--- config.mk ---
export PLATFORM = asap7
export DESIGN_NAME = i2c_target
export DESIGN_NICKNAME = d
export VERILOG_FILES = /design/src/rtl/i2c_target.sv
export SDC_FILE = /design/constraint.sdc
export NUM_CORES = 1
export LEC_CHECK = 0
export BUFFER_PORTS_ARGS = -buffer_cell BUFx4_ASAP7_75t_R
export CAP_MARGIN = 30
export CELL_PAD_IN_SITES_DETAIL_PLACEMENT = 1
export CELL_PAD_IN_SITES_GLOBAL_PLACEMENT = 1
export CORE_ASPECT_RATIO = 1.5
export CORE_MARGIN = 1
export CORE_UTILIZATION = 36
export CORNER = WC
export DETAILED_ROUTE_END_ITERATION = 12
export HOLD_SLACK_MARGIN = 6.0
export MAX_ROUTING_LAYER = M5
export PLACE_DENSITY_LB_ADDON = 0.12
export SETUP_SLACK_MARGIN = 50.0
export SLEW_MARGIN = 40
export SYNTH_ARGS = -nofsm -noshare
export SYNTH_HDL_FRONTEND = slang
export SYNTH_SLANG_ARGS = --single-unit
--- constraint.sdc ---
# times in ps, capacitances in fF
create_clock -name clk -period 1400 [get_ports clk]
set_clock_uncertainty 10 [all_clocks]
set_input_delay 350 -clock clk [delete_from_list [all_inputs] [get_ports clk]]
set_output_delay 350 -clock clk [all_outputs]
set_load 2 [all_outputs]
--- src/rtl/i2c_target.sv ---
// I2C target: 16 x 8-bit register file behind address ADDRESS; every addressed byte is ACKed, writes are also strobed to fabric.
// Latency: pad -> decision 2 sync + FILTER samples; no clock stretching, host port never stalled, host_rd_data 1 cycle.
module i2c_target #(
    parameter logic [6:0] ADDRESS = 7'h42,
    parameter int         FILTER  = 3
) (
    input  logic       clk,
    input  logic       rst_n,
    input  logic       scl_in,
    input  logic       sda_in,
    output logic       sda_oe,
    output logic       i2c_wr_stb,
    output logic [3:0] i2c_wr_addr,
    output logic [7:0] i2c_wr_data,
    input  logic       host_wr_stb,
    input  logic [3:0] host_wr_addr,
    input  logic [7:0] host_wr_data,
    input  logic [3:0] host_rd_addr,
    output logic [7:0] host_rd_data,
    output logic       busy
);

    localparam int            CW       = (FILTER > 1) ? $clog2(FILTER) : 1;
    localparam logic [CW-1:0] FLT_LAST = CW'(FILTER - 1);

    typedef enum logic [3:0] {
        ST_IDLE, ST_ADDR, ST_ADDR_ACK, ST_PTR, ST_PTR_ACK,
        ST_WDATA, ST_WDATA_ACK, ST_RDATA, ST_MACK
    } state_t;

    logic [1:0]    scl_sync, sda_sync;
    logic [CW-1:0] scl_cnt, sda_cnt;
    logic          scl_f, sda_f, scl_q, sda_q;
    logic          scl_rise, scl_fall, start_det, stop_det;

    state_t     state, state_nxt;
    logic [3:0] bit_cnt, cnt_nxt;
    logic [7:0] sh, sh_nxt, tx, tx_nxt, rx_byte, rd_byte;
    logic [3:0] ptr, ptr_nxt;
    logic       rw, rw_nxt, oe_nxt, busy_nxt, i2c_we;
    logic [7:0] regs [16];

    // Filtered levels reset high so an idle bus after reset is not mistaken for a condition.
    always_ff @(posedge clk or negedge rst_n) begin
        if (!rst_n) begin
            scl_sync <= 2'b11;
            sda_sync <= 2'b11;
            scl_cnt  <= '0;
            sda_cnt  <= '0;
            scl_f    <= 1'b1;
            sda_f    <= 1'b1;
            scl_q    <= 1'b1;
            sda_q    <= 1'b1;
        end else begin
            scl_sync <= {scl_sync[0], scl_in};
            sda_sync <= {sda_sync[0], sda_in};
            scl_q    <= scl_f;
            sda_q    <= sda_f;
            if (scl_sync[1] == scl_f) begin
                scl_cnt <= '0;
            end else if (scl_cnt == FLT_LAST) begin
                scl_f   <= scl_sync[1];
                scl_cnt <= '0;
            end else begin
                scl_cnt <= scl_cnt + 1'b1;
            end
            if (sda_sync[1] == sda_f) begin
                sda_cnt <= '0;
            end else if (sda_cnt == FLT_LAST) begin
                sda_f   <= sda_sync[1];
                sda_cnt <= '0;
            end else begin
                sda_cnt <= sda_cnt + 1'b1;
            end
        end
    end

    assign scl_rise  = scl_f & ~scl_q;
    assign scl_fall  = ~scl_f & scl_q;
    assign start_det = scl_f & scl_q & sda_q & ~sda_f;
    assign stop_det  = scl_f & scl_q & ~sda_q & sda_f;
    assign rx_byte   = {sh[6:0], sda_f};
    assign rd_byte   = regs[ptr];

    // In ACK states sda_oe doubles as the phase: first fall drives ACK, second fall ends the slot.
    always_comb begin
        state_nxt = state;
        cnt_nxt   = bit_cnt;
        sh_nxt    = sh;
        tx_nxt    = tx;
        ptr_nxt   = ptr;
        rw_nxt    = rw;
        oe_nxt    = sda_oe;
        busy_nxt  = busy;
        i2c_we    = 1'b0;
        if (start_det) begin
            state_nxt = ST_ADDR;
            cnt_nxt   = 4'd0;
            oe_nxt    = 1'b0;
            busy_nxt  = 1'b0;
        end else if (stop_det) begin
            state_nxt = ST_IDLE;
            oe_nxt    = 1'b0;
            busy_nxt  = 1'b0;
        end else begin
            case (state)
                ST_ADDR: if (scl_rise) begin
                    sh_nxt  = rx_byte;
                    cnt_nxt = bit_cnt + 4'd1;
                    if (bit_cnt == 4'd7) begin
                        cnt_nxt = 4'd0;
                        if (rx_byte[7:1] == ADDRESS) begin
                            state_nxt = ST_ADDR_ACK;
                            rw_nxt    = rx_byte[0];
                            busy_nxt  = 1'b1;
                        end else begin
                            state_nxt = ST_IDLE;
                        end
                    end
                end
                ST_ADDR_ACK: if (scl_fall) begin
                    if (!sda_oe) begin
                        oe_nxt = 1'b1;
                    end else if (rw) begin
                        tx_nxt    = rd_byte;
                        oe_nxt    = ~rd_byte[7];
                        cnt_nxt   = 4'd1;
                        state_nxt = ST_RDATA;
                    end else begin
                        oe_nxt    = 1'b0;
                        state_nxt = ST_PTR;
                    end
                end
                ST_PTR: if (scl_rise) begin
                    sh_nxt  = rx_byte;
                    cnt_nxt = bit_cnt + 4'd1;
                    if (bit_cnt == 4'd7) begin
                        ptr_nxt   = rx_byte[3:0];
                        cnt_nxt   = 4'd0;
                        state_nxt = ST_PTR_ACK;
                    end
                end
                ST_PTR_ACK, ST_WDATA_ACK: if (scl_fall) begin
                    if (!sda_oe) begin
                        oe_nxt = 1'b1;
                    end else begin
                        oe_nxt    = 1'b0;
                        state_nxt = ST_WDATA;
                    end
                end
                ST_WDATA: if (scl_rise) begin
                    sh_nxt  = rx_byte;
                    cnt_nxt = bit_cnt + 4'd1;
                    if (bit_cnt == 4'd7) begin
                        i2c_we    = 1'b1;
                        ptr_nxt   = ptr + 4'd1;
                        cnt_nxt   = 4'd0;
                        state_nxt = ST_WDATA_ACK;
                    end
                end
                ST_RDATA: if (scl_fall) begin
                    if (bit_cnt == 4'd8) begin
                        oe_nxt    = 1'b0;
                        ptr_nxt   = ptr + 4'd1;
                        cnt_nxt   = 4'd0;
                        state_nxt = ST_MACK;
                    end else begin
                        oe_nxt  = ~tx[~bit_cnt[2:0]];
                        cnt_nxt = bit_cnt + 4'd1;
                    end
                end
                ST_MACK: if (scl_rise) begin
                    if (sda_f) begin
                        state_nxt = ST_IDLE;
                        busy_nxt  = 1'b0;
                    end else begin
                        tx_nxt    = rd_byte;
                        cnt_nxt   = 4'd0;
                        state_nxt = ST_RDATA;
                    end
                end
                default: state_nxt = ST_IDLE;
            endcase
        end
    end

    always_ff @(posedge clk or negedge rst_n) begin
        if (!rst_n) begin
            state       <= ST_IDLE;
            bit_cnt     <= '0;
            sh          <= '0;
            tx          <= '0;
            ptr         <= '0;
            rw          <= 1'b0;
            sda_oe      <= 1'b0;
            busy        <= 1'b0;
            i2c_wr_stb  <= 1'b0;
            i2c_wr_addr <= '0;
            i2c_wr_data <= '0;
        end else begin
            state      <= state_nxt;
            bit_cnt    <= cnt_nxt;
            sh         <= sh_nxt;
            tx         <= tx_nxt;
            ptr        <= ptr_nxt;
            rw         <= rw_nxt;
            sda_oe     <= oe_nxt;
            busy       <= busy_nxt;
            i2c_wr_stb <= i2c_we;
            if (i2c_we) begin
                i2c_wr_addr <= ptr;
                i2c_wr_data <= rx_byte;
            end
        end
    end

    // Bus write takes priority over a same-index host write in the same cycle.
    always_ff @(posedge clk or negedge rst_n) begin
        if (!rst_n) begin
            for (int i = 0; i < 16; i++) regs[i] <= '0;
            host_rd_data <= '0;
        end else begin
            for (int i = 0; i < 16; i++) begin
                if (i2c_we && ptr == 4'(i))
                    regs[i] <= rx_byte;
                else if (host_wr_stb && host_wr_addr == 4'(i))
                    regs[i] <= host_wr_data;
            end
            host_rd_data <= regs[host_rd_addr];
        end
    end

endmodule

Yosys cells after proc, flatten, opt, wreduce, memory -nomap -nowiden
Cells that the tools add are included.

$add $sub $neg: 4. $lt $le $gt $ge: 3. Eq/ne operators: 79. Multiplexer cells: 111. Bitwise gates (word level): 20. Reductions and logical operators: 67.

Operators by type and width (number): two-way mux 8 bit (41); two-way mux 4 bit (32); equality test 4 bit, second input constant (18); binary-select mux 8 bit (select 4 bit) (2); inequality test 4 bit, second input constant (15); equality test 4 x 3 -> 1 bit, second input constant (13); nonzero test 2 bit (17); logical AND 1 bit (32); case mux 4 bit (7 select lines) (1); equality test 4 x 2 -> 1 bit, second input constant (6); inequality test 2 bit, second input constant (12); two-way mux 1 bit (22); inequality test 3 bit, second input constant (6); AND reduction 9 bit (2); case mux 4 bit (4 select lines) (1); case mux 8 bit (2 select lines) (1); AND reduction 13 bit (1); equality test 4 x 1 -> 1 bit, second input constant (3); case mux 4 bit (3 select lines) (1); AND reduction 6 bit (2); greater-or-equal comparator 5 bit, second input constant (2); two-way mux 2 bit (5); NOT 1 bit (10); NOT 4 -> 5 bit (2); 22 further kinds (37).

Register bits after elaboration: 191. Bits of input ports: 21. Output and inout port bits: 23. Word-level logic and storage cells: 320.

Depth between registers and ports, before layout
Gate-level depths: netlist (run 1).

Depth after elaboration: 11. Mapped depth: 11.

Worst setup path before layout (run 1)
No wires, ideal clock.

Kind: input -> register. From: input host_wr_stb. To: register regs[5] (netlist bit). Arrival time: 701.1 ps. Setup slack: 651.3 ps. Stages: 8. Cells stage by stage: BUFx2 -> AND3x1 -> BUFx2 -> AND3x1 -> BUFx2 -> NAND2x1 -> OA211x2 -> AOI21x1.

Cells in the longest elaborated chain, start to end: 2.

Ends and longest elaborated chain: start: declaration (RTL line 15) `input logic host_wr_stb,`; logical AND 1 bit (RTL line 226) `else if (host_wr_stb && host_wr_addr == 4'(i))`; nonzero test 2 bit (no source line); end signal: indexed assignment (RTL line 225) `regs[i] <= rx_byte;`; end signal: indexed assignment (RTL line 227) `regs[i] <= host_wr_data;`; end: declaration (RTL line 41) `logic [7:0] regs [16];`.

No other way between the ends. A chain may end at the register's enable or synchronous reset.

Worst setup path in the final report (run 1)
From: register bit_cnt[1]. To: register regs[84] (netlist bit).

Cells in the longest elaborated chain, start to end: 8. Elaborated cells between the ends (all ways): 9. Those cells by class: eq/ne (1); mux (6); reduce/logical (2).

Ends and longest elaborated chain: start: declaration (RTL line 37) `logic [3:0] bit_cnt, cnt_nxt;`; start signal: assignment (RTL line 202) `bit_cnt <= cnt_nxt;`; equality test 4 x 3 -> 1 bit (*) (RTL line 154) `if (bit_cnt == 4'd7) begin`; two-way mux 1 bit (*) (RTL line 154); two-way mux 1 bit (*) (RTL line 151) `ST_WDATA: if (scl_rise) begin`; two-way mux 1 bit (*) (RTL line 106) `case (state)`; two-way mux 1 bit (*) (RTL line 101) `end else if (stop_det) begin`; two-way mux 1 bit (*) (RTL line 96) `if (start_det) begin`; logical AND 1 bit (*) (RTL line 224) `if (i2c_we && ptr == 4'(i))`; two-way mux 8 bit / nonzero test 2 bit (equally long branches).

Mark *: on every way between the ends. The rest lies on a longest branch, timed or not.

==> reports/qor.txt, run 1 <==
Reg area -> 72.4 um2
most area-hungry cell type in the Yosys netlist -> DFFASRHQNx1
clk sinks -> 191
count of state elements after synthesis -> 191
synth-to-layout area growth -> 12.1%
hold_buf cts -> 0
drt first pass iters -> 4
DR vias -> 15.6k
Multi-input gate area -> 106 um2
Core Box Area -> 547 um2
hold depth -> 1
crit path time final -> 754 ps
total track usage -> 15.1%
clock buffer depth -> 2
detailed placement HPWL -> 4370 um
worst-margin pin slew -> 212 ps
Hold Startpoint -> sda_sync[0]
CP Max Fanout -> 41
CTS tree -> done
Post-synth ARST share -> 100%
Clk Latency, worst-skew pair -> 120 ps
1st-iter DRT viols -> 369
share of cells above drive strength 1 -> 31.2%
Die X -> 21.2 um
reg2reg path depth -> 8
setup_tns -> 0 ps
nets@finish -> 1789
Yosys top cell area share -> 36.6%
initial cell density of the core -> 36.2%
DRC viols -> 0
Die H -> 30.7 um
Hold Vio Cnt, Final -> 0
Peak Freq -> 1330 MHz
H-tree levels -> 4
Post-Synthesis Cells -> 1579
Worst Hold Path EP -> sda_sync[1]
reg-to-reg startpoint -> bit_cnt[1]
Worst Path Arrival -> 827 ps
Synth area leaders -> DFFASRHQNx1, NAND2x1, OA211x2, OA21x2, BUFx2
I/O pin count -> 44
distinct cell type count after synthesis -> 38
Mean Syn Cell Area -> 0.125 um2
Seq/Total Area, Yosys -> 36.6%
DR vias/cell -> 7.84
vias in the first global route -> 14.0k
GR Overflow Total -> 0
routability cong. -> 0.663
clock-pin slew on the worst setup and hold paths -> 20 ps
Resize count post-CTS -> 0
status -> finished clean
CTS Buf Count -> 17
Total Die Area -> 650 um2
Netlist Area Pre-Place -> 198 um2
fill count -> 3484
Req. time, crit path -> 1473 ps
worst min path class -> flip-flop to flip-flop
diode count -> 0
R2R setup slack -> 646 ps
largest net degree at the start of global routing -> 83
top cells by count, synth -> NAND2x1, DFFASRHQNx1, OA211x2, OA21x2, INVx1
Synth Warn # -> 1
Worst setup EP type -> flip-flop
wire per inst -> 3.16 um
ANT nets after route -> 0
root buffer cell -> BUFx8
ys flop type -> DFFASRHQNx1
IO Port Bufs -> 43
row cnt -> 106
postcts setup bufs -> 0
Total Wirelength -> 6290 um
maximum vdd ir drop -> 1110 uV
Worst R2R End -> regs[84]
post-route insts no fill -> 1992
cell with the most instances after synthesis -> NAND2x1
RSZ-0062 raised after global routing -> no
PwrDens -> 2890 nW/um2
Final Cycle Share -> 53.8%
max-slew violations -> 0
dpl cells -> 1948
critical path startpoint category -> flip-flop
first-pass GRT wire length -> 9020 um
Pleak -> 2200 nW
headroom to the max-slew limit -> 33.8%
final setup violation count -> 0
critical path class -> flip-flop to flip-flop
maxcap violations -> 0
[power by group]
group          internal, mW  switching [mW]  total [mW]  leakage, nW
combinational         0.152           0.171       0.325         1620
sequential            0.154          0.0366       0.191          451
clock                0.0708          0.0542       0.125          136
total                 0.377           0.262       0.641         2200
[worst max-delay path by stage]
stage          cells past startpoint       startpoint               to
6_report                           8       bit_cnt[1]         regs[84]
3_3_place_gp                       6  host_rd_addr[1]  host_rd_data[2]
5_1_grt                            8       bit_cnt[1]         regs[84]
2_1_floorplan                      8      host_wr_stb          regs[5]
4_1_cts                            8         state[3]         regs[85]
3_5_place_dp                       7  host_rd_addr[0]  host_rd_data[2]
[layout make-up]
class / count / area share, %
clock inverter: 9 / 0.335
sequential: 191 / 32.6
timing repair buffer: 138 / 7.00
inverter: 160 / 3.21
clock buffer: 22 / 2.61
multi-input combinational: 1069 / 47.7
tie: 191 / 3.76
tap: 212 / 2.78
[metal layers]
metal  routed length (um)  GRT usage, %  up-vias
M3                   3630          28.0      640
M4                    334          2.04       63
M6                      0             -        0
M2                   2240          23.6     9334
M5                     75          1.77        0
M1                      -             -     5576
M7                      0             -        -
[kinds of logic after synthesis]
logic type | synth area share, %
flops | 36.6
buf+inv | 9.97
other cells | 0.0221
compound gates | 27.6
xor+xnor | 0.324
simple gates | 25.5
[placed cells by master (no fill, tap or decap), types with 6 or more instances in the layout]
| master | n |
|---|---|
| BUFx6f | 12 |
| BUFx2 | 15 |
| NOR2x1 | 33 |
| OR3x1 | 60 |
| BUFx3 | 55 |
| DFFASRHQNx1 | 191 |
| OR2x2 | 7 |
| BUFx4 | 43 |
| AND3x1 | 65 |
| AND2x2 | 7 |
| INVx1 | 155 |
| NAND2x1 | 330 |
| AO21x1 | 74 |
| OR5x1 | 7 |
| AOI21x1 | 53 |
| INVx3 | 6 |
| TIEHIx1 | 191 |
| AND4x1 | 19 |
| OA21x2 | 177 |
| OR4x1 | 20 |
| BUFx16f | 23 |
| OA211x2 | 179 |
[sequential cells by signal, indices dropped and copies added, names as in the netlist, 4 cells and up]
register and cells:
bit_cnt 4, host_rd_data 8, i2c_wr_addr 4, i2c_wr_data 8
ptr 4, regs 128, sh 7, state 4
tx 8
[metrics by stage]
stage                     cell area [um2]  util, %  hold WS, ps  total power [mW]  worst slack [ps]
final                                 222     40.6         59.6             0.641               646
after CTS                             219     40.1         60.5             0.631               608
after floorplan                       206        -         57.2             0.445               651
after global routing                  222     40.6         62.5             0.660               626
after global placement                206     37.7         60.2             0.497               574
after detailed placement              213     38.9         59.0             0.505               577
[critical path, stage by stage, from the launching register on]
cell         delay, ps
DFFASRHQNx1        154
OR3x1               70
OR4x1               76
OR3x2               89
INVx4               81
AND3x1              91
BUFx3               54
BUFx3               42
OA21x2              36
Note: power is estimated with default switching activity, not from simulation.
==> inputs of run 2 (changes only) <==
- clock period: 1400 -> 780 ps (I/O delays scaled with it)
==> reports/qor.txt, run 2 (synthesis results as in run 1) <==
nets@finish -> 1791
share of cells above drive strength 1 -> 31.2%
pre-CTS setup slack -> 135 ps
DRC viols -> 0
clock buffer depth -> 2
status -> finished clean
leading cell type in the layout, fill and taps excluded -> NAND2x1
root buffer cell -> BUFx8
drt first pass iters -> 4
setup ws final -> 132 ps
Peak Freq -> 1540 MHz
critical path startpoint category -> flip-flop
overall power -> 1.15 mW
family with the most delay on the worst path -> simple AND/OR/NAND/NOR gates
Core Box Area -> 547 um2
Hold Vio Cnt, Final -> 0
Clk Latency, worst-skew pair -> 120 ps
row cnt -> 106
I/O pin count -> 44
dpl cells -> 1957
critical path class -> flip-flop to flip-flop
crit path time final -> 648 ps
routability cong. -> 0.666
M2 WL -> 2220 um
GR Overflow Total -> 0
headroom to the max-slew limit -> 39.8%
final setup violation count -> 0
clk sinks -> 191
total track usage -> 15.0%
M4 Routed Length -> 323 um
worst min path class -> flip-flop to flip-flop
post-route insts no fill -> 1993
CTS tree -> done
setup_tns -> 0 ps
Layout Utilization -> 40.3%
Pleak -> 2140 nW
Worst setup EP type -> flip-flop
Total Wirelength -> 6230 um
initial cell density of the core -> 36.2%
hold_buf cts -> 0
slowest stage delay, CP -> 111 ps
CP bufs+invs -> 3
H-tree levels -> 4
IO Port Bufs -> 43
Total Die Area -> 650 um2
RSZ-0062 raised after global routing -> no
largest net degree at the start of global routing -> 55
max-slew violations -> 0
Worst Path Arrival -> 722 ps
Largest Register -> regs
maxcap violations -> 0
commonest non-fill, non-tap cells in the layout -> NAND2x1, DFFASRHQNx1, TIEHIx1, OA211x2, OA21x2
R2R setup slack -> 132 ps
CP Max Fanout -> 17
DR vias -> 15.6k
Resize count post-CTS -> 0
clock-pin slew on the worst setup and hold paths -> 21 ps
Die H -> 30.7 um
detailed placement HPWL -> 4470 um
CTS Buf Count -> 17
Die X -> 21.2 um
worst-margin pin slew -> 193 ps
slowest cell on the critical path -> DFFASRHQNx1
wire per inst -> 3.12 um
CP cell instances -> OR3x1 > OR4x1 > OR3x2 > INVx4 > AND4x1 > BUFx3 > BUFx3 > OA21x2
Req. time, crit path -> 854 ps
1st-iter DRT viols -> 309
M3 routed WL -> 3570 um
ANT nets after route -> 0
max reg flops -> 128
first-pass GRT wire length -> 8930 um
DR vias/cell -> 7.81
Final Cycle Share -> 83.0%
synth-to-layout area growth -> 11.3%
PwrDens -> 5240 nW/um2
postcts setup bufs -> 0
maximum vdd ir drop -> 1920 uV
diode count -> 0
Most common cell on crit path -> BUFx3
vias in the first global route -> 14.0k
run 2: cell count changes in the layout (fill, tap and decap cells not counted), sizes merged:
cell and change:
BUF +4, INV -3
run 2: per-stage QoR:
step | cell area (um2) | hold slack [ps]
finish | 220 | 60.7
global route | 220 | 64.6
CTS | 220 | 61.9
detailed placement | 212 | 61.7
global placement | 208 | 59.4
floorplan | 206 | 57.2
run 2: worst paths after layout:
check                             from           to  cells after the start
max                         bit_cnt[2]     regs[98]                      8
min                        sda_sync[0]  sda_sync[1]                      1
max reg2reg                 bit_cnt[2]     regs[98]                      8
min reg2reg                sda_sync[0]  sda_sync[1]                      1
max in group asynchronous        rst_n      regs[7]                      2
min in group asynchronous        rst_n     regs[52]                      1
run 2: cell type report:
type | count | area, um2
flip-flops and latches | 191 | 72.4
inverters | 160 | 7.12
clock buffers | 24 | 6.55
well taps | 212 | 6.18
clock inverters | 6 | 0.554
multi-input cells | 1069 | 106
tie cells | 191 | 8.35
fillers | 3476 | 327
repair buffers | 140 | 13.4
run 2: report_power, final:
part / internal, mW / switching (mW) / total (mW)
Combinational: 0.265 / 0.311 / 0.578
Clock: 0.143 / 0.0962 / 0.239
Sequential: 0.276 / 0.0615 / 0.338
run 2: layer usage:
layer	global-route usage, %	vias to the layer above	share of wire, %
M5	2.21	0	1.8
M7	-	-	0
M1	-	5579	-
M2	23.3	9255	36
M6	-	0	0
M4	1.64	68	5.2
M3	27.7	668	57
==> inputs of run 3 (changes only) <==
- clock period: 780 -> 595 ps (I/O delays scaled with it)
==> reports/qor.txt, run 3 (synthesis results as in run 1) <==
Peak Freq -> 1770 MHz
dpl cells -> 1949
Critical Path End -> regs[33]
CTS Buf Count -> 17
hold_buf cts -> 0
family with the most delay on the worst path -> simple AND/OR/NAND/NOR gates
routability cong. -> 0.667
Final Cycle Share -> 94.9%
final setup violation count -> 0
DR vias -> 15.8k
total track usage -> 15.0%
CP bufs+invs -> 0
headroom to the max-slew limit -> 40.5%
slowest stage delay, CP -> 108 ps
overall power -> 1.53 mW
Total Wirelength -> 6270 um
post-route insts no fill -> 1996
max reg flops -> 128
1st-iter DRT viols -> 405
Worst Path Arrival -> 634 ps
max-slew violations -> 0
IO Port Bufs -> 43
clock buffer depth -> 2
worst min path class -> primary input to flip-flop
cell depth of the worst setup path -> 6
largest net degree at the start of global routing -> 58
CP cell instances -> OR3x1 > OR4x1 > OR3x2 > OR5x1 > OA211x2 > AOI21x1
Die H -> 30.7 um
Core Box Area -> 547 um2
GR Overflow Total -> 0
PwrDens -> 6900 nW/um2
share of cells above drive strength 1 -> 31.6%
Worst R2R End -> regs[33]
reg2reg path depth -> 6
worst-margin pin slew -> 190 ps
setup_tns -> 0 ps
diode count -> 0
synth-to-layout area growth -> 11.7%
fill count -> 3466
critical path startpoint category -> flip-flop
row cnt -> 106
Clk Latency, worst-skew pair -> 121 ps
I/O pin count -> 44
CTS tree -> done
crit path time final -> 565 ps
clock-pin slew on the worst setup and hold paths -> 21 ps
CP Max Fanout -> 8
leading cell type in the layout, fill and taps excluded -> NAND2x1
Largest Register -> regs
detailed placement HPWL -> 4280 um
initial cell density of the core -> 36.2%
maxcap violations -> 0
RSZ-0062 raised after global routing -> yes
Req. time, crit path -> 664 ps
Reg area -> 72.4 um2
Die X -> 21.2 um
slowest cell on the critical path -> OR5x1
commonest non-fill, non-tap cells in the layout -> NAND2x1, DFFASRHQNx1, TIEHIx1, OA211x2, OA21x2
crit path from -> bit_cnt[2]
vias in the first global route -> 13.9k
Total Die Area -> 650 um2
root buffer cell -> BUFx8
Worst setup EP type -> flip-flop
R2R setup slack -> 30 ps
DRC viols -> 0
reg-to-reg startpoint -> bit_cnt[2]
Pleak -> 2130 nW
wire per inst -> 3.14 um
Multi-input gate area -> 106 um2
drt first pass iters -> 4
first-pass GRT wire length -> 8930 um
ANT nets after route -> 0
DR vias/cell -> 7.92
critical path class -> flip-flop to flip-flop
clk sinks -> 191
H-tree levels -> 4
nets@finish -> 1793
maximum vdd ir drop -> 3170 uV
Hold Vio Cnt, Final -> 0
status -> finished clean
==> run 3: cell types whose count changed in the layout (fill, tap and decap cells not counted), sizes merged <==
cell / previous run / this run
BUF: 164 / 162
INV: 166 / 169
CKINVDC: 0 / 1
OR3: 61 / 62
==> run 3: worst reg2reg max path: stages (launching register included) <==
cell and delay, ps:
DFFASRHQNx1 94, OR3x1 56, OR4x1 75, OR3x2 81
OR5x1 110, OA211x2 81, AOI21x1 20
==> run 3: worst min path at each step <==
stage / start / end / slack (ps) / cells past startpoint
finish: sda_in / sda_sync[0] / 32 / 1
CTS: sda_in / sda_sync[0] / 20 / 1
global placement: sda_sync[0] / sda_sync[1] / 58 / 1
floorplan: scl_sync[0] / scl_sync[1] / 57 / 1
global route: sda_in / sda_sync[0] / 22 / 1
detailed placement: sda_sync[0] / sda_sync[1] / 59 / 1
==> run 3: routing by layer <==
metal	vias to the layer above	wire (um)	part of all wire (%)	global-route usage [%]
M4	78	303	4.8	1.32
M1	5585	-	-	-
M3	694	3570	57	27.6
M5	0	108	1.7	2.29
M2	9447	2280	36	23.8
M7	-	0	0	-
M6	0	0	0	-
==> run 3: through the flow <==
stage / hold slack [ps] / worst slack, ps / instance area, um2 / utilization [%]
3_5_place_dp: 58.7 / 30.0 / 212 / 38.7
5_1_grt: 22.4 / 30.0 / 221 / 40.4
4_1_cts: 19.9 / 41.5 / 220 / 40.1
3_3_place_gp: 58.2 / 34.0 / 211 / 38.6
6_report: 31.9 / 30.5 / 221 / 40.4
2_1_floorplan: 57.2 / 52.4 / 207 / -
==> run 3: cell type report <==
| type | count | area share (%) |
|---|---|---|
| inverters | 160 | 3.22 |
| clock inverters | 9 | 0.501 |
| repair inverters | 1 | 0.0264 |
| tie cells | 191 | 3.78 |
| flip-flops and latches | 191 | 32.7 |
| well taps | 212 | 2.79 |
| clock buffers | 22 | 2.81 |
| multi-input cells | 1070 | 48.0 |
| repair buffers | 140 | 6.17 |
==> run 3: power breakdown <==
group | internal [mW] | switching (mW)
registers | 0.362 | 0.0727
clock network | 0.181 | 0.131
logic | 0.353 | 0.426
==> run 3: timing repair <==
action                                  4_1_cts  5_1_grt
endpoints found under the hold margin         0        0
pin swaps                                     5        7
gates cloned                                  0        2
gates resized for setup                       6        5
endpoints found under the setup margin      104      119
setup buffers                                 5        6
